$ cat src/rtl/dmem_lsu_if.sv
// Request/response bundle between the pipeline and the data-memory load/store unit.
// The master is the execute/writeback side; the slave is dmem_lsu.
interface dmem_lsu_if;
  logic        req_valid;
  logic        req_ready;
  logic        req_we;
  logic [2:0]  req_funct3;
  logic [31:0] req_addr;
  logic [31:0] req_wdata;
  logic        rsp_valid;
  logic        rsp_ready;
  logic [31:0] rsp_rdata;
  logic        rsp_err;

  modport master (
    output req_valid, req_we, req_funct3, req_addr, req_wdata, rsp_ready,
    input  req_ready, rsp_valid, rsp_rdata, rsp_err
  );

  modport slave (
    input  req_valid, req_we, req_funct3, req_addr, req_wdata, rsp_ready,
    output req_ready, rsp_valid, rsp_rdata, rsp_err
  );
endinterface

$ cat src/rtl/dmem_lsu.sv
// Byte-addressed data memory with RISC-V B/H/W accesses and configurable read latency.
// Define DMEM_MISALIGN_TRAP_EN to reject misaligned H/HU/W accesses instead of aligning them.
module dmem_lsu #(
  parameter int unsigned DEPTH = 32,
  parameter int unsigned LAT   = 1
) (
  input logic       clk,
  input logic       rst,
  dmem_lsu_if.slave bus_io
);

  localparam int unsigned AW = $clog2(DEPTH);
  localparam int unsigned CW = (LAT > 1) ? $clog2(LAT) : 1;
  localparam logic [CW-1:0] CntLast = CW'(LAT - 1);

  typedef enum logic [1:0] {StIdle, StWait, StResp} state_e;

  state_e         state_q, state_d;
  logic [CW-1:0]  cnt_q, cnt_d;
  logic           we_q;
  logic [2:0]     funct3_q;
  logic [AW+1:0]  addr_q;
  logic [31:0]    wdata_q;
  logic [31:0]    rdata_q, rdata_d;
  logic           err_q, err_d;
  logic           accept;
  logic           access;

  logic [31:0]    mem_q [DEPTH];

  logic           legal;
  logic           misalign;
  logic           bad;
  logic [1:0]     off;
  logic [AW-1:0]  idx;
  logic [3:0]     be;
  logic [31:0]    wlanes;
  logic [31:0]    rword;
  logic [31:0]    rshift;
  logic [31:0]    load_val;

  // Upper address bits only select an alias of the same word.
  logic unused_addr;
  assign unused_addr = ^bus_io.req_addr[31:AW+2];

  // Decode of the latched request.
  always_comb begin
    legal = 1'b0;
    case (funct3_q)
      3'b000, 3'b001, 3'b010: legal = 1'b1;
      3'b100, 3'b101:         legal = ~we_q;
      default:                legal = 1'b0;
    endcase

`ifdef DMEM_MISALIGN_TRAP_EN
    misalign = ((funct3_q[1:0] == 2'b01) && addr_q[0]) ||
               ((funct3_q == 3'b010) && (addr_q[1:0] != 2'b00));
`else
    misalign = 1'b0;
`endif
    bad = ~legal | misalign;

    // Misaligned low bits are dropped so H/W stay within their natural lanes.
    off = addr_q[1:0];
    if (funct3_q[1:0] == 2'b01) off[0] = 1'b0;
    if (funct3_q[1:0] == 2'b10) off = 2'b00;

    idx = addr_q[2 +: AW];

    case (funct3_q[1:0])
      2'b00: begin
        be     = 4'b0001 << off;
        wlanes = {4{wdata_q[7:0]}};
      end
      2'b01: begin
        be     = 4'b0011 << off;
        wlanes = {2{wdata_q[15:0]}};
      end
      default: begin
        be     = 4'b1111;
        wlanes = wdata_q;
      end
    endcase

    rword  = mem_q[idx];
    rshift = rword >> {off, 3'b000};
    case (funct3_q)
      3'b000:  load_val = {{24{rshift[7]}}, rshift[7:0]};
      3'b001:  load_val = {{16{rshift[15]}}, rshift[15:0]};
      3'b100:  load_val = {24'h0, rshift[7:0]};
      3'b101:  load_val = {16'h0, rshift[15:0]};
      default: load_val = rshift;
    endcase
  end

  // Next-state and response capture.
  always_comb begin
    state_d = state_q;
    cnt_d   = cnt_q;
    rdata_d = rdata_q;
    err_d   = err_q;
    accept  = 1'b0;
    access  = 1'b0;
    case (state_q)
      StIdle: begin
        if (bus_io.req_valid) begin
          accept  = 1'b1;
          cnt_d   = '0;
          state_d = StWait;
        end
      end
      StWait: begin
        if (cnt_q == CntLast) begin
          access  = 1'b1;
          state_d = StResp;
          err_d   = bad;
          rdata_d = (bad || we_q) ? 32'h0 : load_val;
        end else begin
          cnt_d = cnt_q + CW'(1);
        end
      end
      StResp: begin
        if (bus_io.rsp_ready) state_d = StIdle;
      end
      default: state_d = StIdle;
    endcase
  end

  assign bus_io.req_ready = (state_q == StIdle) && !rst;
  assign bus_io.rsp_valid = (state_q == StResp);
  assign bus_io.rsp_rdata = rdata_q;
  assign bus_io.rsp_err   = err_q;

  always_ff @(posedge clk or posedge rst) begin
    if (rst) begin
      state_q <= StIdle;
      cnt_q   <= '0;
      rdata_q <= 32'h0;
      err_q   <= 1'b0;
    end else begin
      state_q <= state_d;
      cnt_q   <= cnt_d;
      rdata_q <= rdata_d;
      err_q   <= err_d;
    end
  end

  always_ff @(posedge clk or posedge rst) begin
    if (rst) begin
      we_q     <= 1'b0;
      funct3_q <= 3'b000;
      addr_q   <= '0;
      wdata_q  <= 32'h0;
    end else if (accept) begin
      we_q     <= bus_io.req_we;
      funct3_q <= bus_io.req_funct3;
      addr_q   <= bus_io.req_addr[AW+1:0];
      wdata_q  <= bus_io.req_wdata;
    end
  end

  // Storage is deliberately left out of reset.
  always_ff @(posedge clk) begin
    if (access && we_q && !bad) begin
      for (int b = 0; b < 4; b++) begin
        if (be[b]) mem_q[idx][8*b +: 8] <= wlanes[8*b +: 8];
      end
    end
  end

endmodule

$ cat src/flat_wrapper.sv
// flat-port wrapper written by rule: the top's interface ports become plain ports
module dmem_lsu_flat 
#(
  parameter int unsigned DEPTH = 32,
  parameter int unsigned LAT   = 1
)
  (clk, rst, bus_io_req_valid, bus_io_req_we, bus_io_req_funct3, bus_io_req_addr, bus_io_req_wdata, bus_io_rsp_ready, bus_io_req_ready, bus_io_rsp_valid, bus_io_rsp_rdata, bus_io_rsp_err);
  dmem_lsu_if bus_io_i ();
  input logic clk;
  input logic rst;
  input wire logic [$bits(bus_io_i.req_valid)-1:0] bus_io_req_valid;
  input wire logic [$bits(bus_io_i.req_we)-1:0] bus_io_req_we;
  input wire logic [$bits(bus_io_i.req_funct3)-1:0] bus_io_req_funct3;
  input wire logic [$bits(bus_io_i.req_addr)-1:0] bus_io_req_addr;
  input wire logic [$bits(bus_io_i.req_wdata)-1:0] bus_io_req_wdata;
  input wire logic [$bits(bus_io_i.rsp_ready)-1:0] bus_io_rsp_ready;
  output wire logic [$bits(bus_io_i.req_ready)-1:0] bus_io_req_ready;
  output wire logic [$bits(bus_io_i.rsp_valid)-1:0] bus_io_rsp_valid;
  output wire logic [$bits(bus_io_i.rsp_rdata)-1:0] bus_io_rsp_rdata;
  output wire logic [$bits(bus_io_i.rsp_err)-1:0] bus_io_rsp_err;
  assign bus_io_i.req_valid = bus_io_req_valid;
  assign bus_io_i.req_we = bus_io_req_we;
  assign bus_io_i.req_funct3 = bus_io_req_funct3;
  assign bus_io_i.req_addr = bus_io_req_addr;
  assign bus_io_i.req_wdata = bus_io_req_wdata;
  assign bus_io_i.rsp_ready = bus_io_rsp_ready;
  assign bus_io_req_ready = bus_io_i.req_ready;
  assign bus_io_rsp_valid = bus_io_i.rsp_valid;
  assign bus_io_rsp_rdata = bus_io_i.rsp_rdata;
  assign bus_io_rsp_err = bus_io_i.rsp_err;
  dmem_lsu #(.DEPTH(DEPTH), .LAT(LAT)) u_core (.clk(clk), .rst(rst), .bus_io(bus_io_i));
endmodule
$ cat config.mk
export PLATFORM = ihp-sg13g2
export DESIGN_NAME = dmem_lsu_flat
export DESIGN_NICKNAME = d
export VERILOG_FILES = /design/src/rtl/dmem_lsu_if.sv /design/src/rtl/dmem_lsu.sv /design/src/flat_wrapper.sv
export SDC_FILE = /design/constraint.sdc
export NUM_CORES = 1
export LEC_CHECK = 0
export BUFFER_PORTS_ARGS = -buffer_cell sg13g2_buf_2
export CORE_MARGIN = 22
export CORE_UTILIZATION = 38
export DETAILED_ROUTE_END_ITERATION = 8
export GPL_ROUTABILITY_DRIVEN = 0
export RECOVER_POWER = 25
export SYNTH_ARGS = -nofsm -noshare
export SYNTH_HDL_FRONTEND = slang
export SYNTH_SLANG_ARGS = --single-unit
$ cat constraint.sdc
create_clock -name clk -period 4.3 [get_ports clk]
set_input_delay 0.215 -clock clk [delete_from_list [all_inputs] [get_ports clk]]
set_output_delay 0.215 -clock clk [all_outputs]
set_load 0.01 [all_outputs]
==> impl_metrics.json <==
{
  "cts_tree": "done",
  "synth.area.top_cells": "dfrbpq_1, mux2_1, nand3_1",
  "grt_pass1_wl_mm": 309,
  "antenna_found_initial": 5,
  "ant_nets": 0,
  "pin_count": 107,
  "drc": 0,
  "overflow": 0,
  "rows": 134,
  "routed_wirelength_mm": 212,
  "setup_slack_ns": 0.996,
  "syn-cell-area_mm2": 0.0986,
  "worst_slew_pin_slew_ns": 0.960,
  "p_seq_share_pct": 48.6,
  "hold_path.class": "input port to register",
  "fin_nets": 6098,
  "p_total_uw": 36600,
  "cp-end-kind": "register",
  "start_util_pct": 38.2,
  "diodes": 0,
  "hpwl_mm": 163,
  "ys.warnings.count": 1,
  "crit_fanout": 8,
  "wl_metal3_mm": 96.4,
  "die_height_um": 553,
  "critPathArrivalTime_ns": 3.59,
  "wl_per_cell_um": 35.1,
  "drv_fanout": 1,
  "intPower_uw": 27100,
  "stdcell_area_mm2": 0.113,
  "leakagePower_uw": 9.77,
  "synth.avg_cell_area_um2": 21.1,
  "netlist_instances": 4668,
  "place_area_mm2": 0.104,
  "n_tap_cell": 0,
  "synth_top_area_share_pct": 54.7,
  "drv_cap": 0,
  "timing.final.crit_period_ns": 3.30,
  "skew_ns": 0.0220,
  "numCtsBuffers": 187,
  "die_x_um": 553,
  "final_hold_viol_count": 0,
  "ctsHoldBuffers": 44,
  "ctsRootBufferMaster": "buf_16",
  "die-area_mm2": 0.306,
  "crit_required_ns": 4.58,
  "period_share_pct": 76.8,
  "clk_latency_ns": 0.43,
  "grt_max_degree": 17,
  "setup_viol": 0,
  "violations": "max-fanout violations",
  "p_switching_uw": 9420,
  "pre_cts_slack_ns": 1.08,
  "startpoint_type": "register",
  "num_vias": 38000,
  "synth-seq-cells": 1102,
  "grt_util_all_layers_pct": 8.84,
  "cts_resized": 0,
  "drtPass1Iterations": 5,
  "p_per_area_mw_per_mm2": 323,
  "fin_util_pct": 43.9,
  "portBuffers": 81,
  "wl_metal4_mm": 8.19,
  "cts.clk_slew.worst_paths_ns": 0.02,
  "ir_drop_uv": 8010,
  "max_freq_ghz": 0.303,
  "synth-seq-area-share_pct": 54.7,
  "p_comb_share_pct": 24.3,
  "yosysTopAreaCell": "dfrbpq_1",
  "tns_ns": 0,
  "critPathKind": "register to register",
  "synth.distinct_cells": 35,
  "clockPowerShare_pct": 27.1,
  "drv_slew": 0,
  "drive_above_1_share_pct": 4.79,
  "via_per_inst": 6.29,
  "rsz0062_at_grt": "false",
  "core_area_mm2": 0.258,
  "cts_setup_buffers": 0,
  "synthFlopType": "dfrbpq_1",
  "grt_pass1_vias": 39200,
  "status": "finished, violations left",
  "ctsLongestPathBuffers": 4,
  "drt-metal2-wl_mm": 107,
  "swShare_pct": 25.8,
  "area_growth_pct": 14.7,
  "htree_num_levels": 5,
  "slew_headroom_pct": 61.7,
  "drt-initial-drc-count": 2418,
  "cts_num_sinks": 1102
}
## cells in the final DEF (no fill, tap or decap), types with 35 or more instances in the layout
cell type / netlist / layout
buf_1: 135 / 589
nand3_1: 355 / 355
nand4_1: 117 / 117
buf_2: 124 / 52
nand2b_1: 35 / 35
buf_16: 16 / 197
tiehi: 1 / 1024
dlygate4sd3_1: 0 / 45
nor2_1: 270 / 274
dfrbpq_1: 1102 / 1102
o21ai_1: 285 / 285
a21oi_1: 300 / 300
mux2_1: 969 / 969
nand2_1: 442 / 442
nor2b_1: 54 / 54
mux4_1: 63 / 63
## layout make-up
class / instances / area [um2]
Timing Repair Buffer: 687 / 5500
Inverter: 7 / 39.9
Sequential cell: 1102 / 54000
Multi-Input combinational cell: 3017 / 37200
Clock inverter: 1 / 7.26
Tie cell: 1024 / 7430
Clock buffer: 197 / 8940
Fill cell: 14800 / 145000
## synth_stat cells, drive strengths merged, types with 2 or more instances
library cell	count
a22oi	18
nand3	355
mux4	63
o21ai	285
a21o	6
nor3	11
or4	2
nor2b	55
inv	7
nor4	29
and2	18
nand2	444
or2	4
mux2	969
nand4	117
buf	541
nand2b	36
nor2	297
dfrbpq	1102
a221oi	6
a21oi	300
## critical path, cell delays in order (launching register included)
cell,delay [ns]
dfrbpq_1,0.34
buf_1,0.30
buf_1,0.33
buf_1,0.29
mux2_1,0.23
nand3_1,0.05
nand4_1,0.20
nor4_1,0.50
a221oi_1,0.25
nand4_1,0.15
buf_1,0.19
buf_1,0.19
nand4_1,0.13
## worst paths after layout
path                                            from                           to  slack, ns  cells after the start
worst min-delay path                bus_io_req_valid                  u_core.we_q       0.16                      3
worst max register to register      u_core.addr_q[3]  u_core.bus_io.rsp_rdata[30]        1.0                     12
max in group asynchronous                        rst  u_core.bus_io.rsp_rdata[31]       2.81                      7
worst max-delay path                u_core.addr_q[3]  u_core.bus_io.rsp_rdata[30]        1.0                     12
worst min register to register  u_core.mem_q[30][11]         u_core.mem_q[30][11]       0.28                      2
min in group asynchronous                        rst           u_core.wdata_q[24]       0.49                      3
## power by group through the flow
stage                     Sequential, uW  Combinational, uW  Clock (uW)
after detailed placement           17900               8790           0
after global routing               17900               9620       10300
final                              17800               8880        9930
after floorplan                    17500               6960           0
after global placement             17800               8710           0
after CTS                          17800               8860        9950
## stage by stage
| step | cells | hold WS (ns) |
|---|---|---|
| after floorplan | 5691 | 0.262 |
| after global placement | 5792 | 0.270 |
| after detailed placement | 5792 | 0.275 |
| after CTS | 6034 | 0.0231 |
| after global routing | 6035 | 0.0548 |
| final | 6035 | 0.164 |
## cell families (layout without fill, tap and decap cells)
group	Yosys count	after routing	share of synthesized area, %
and+or+nand+nor	1370	1370	11.7
DFF	1102	1102	54.7
muxes	1032	1032	20.3
AOI/OAI and AO/OA	615	615	5.74
buffers and inverters	548	892	7.51
other	1	1024	0.00736
## layer usage
metal   vias up  GRT usage [%]  share of wire (%)
Metal3      942           14.6                 46
Metal2    18000           21.0                 50
Metal5        -         0.0353               0.13
Metal1    18900              -                  -
Metal4       14          0.313                3.9
## flip-flops by register name, summed over array words and instances (netlist names)
register	flops
u_core.state_q	2
u_core.funct3_q	3
u_core.bus_io.rsp_rdata	32
u_core.bus_io.rsp_err	1
u_core.wdata_q	32
u_core.mem_q	1024
u_core.we_q	1
u_core.addr_q	7
Note: power is estimated with default switching activity, not from simulation.
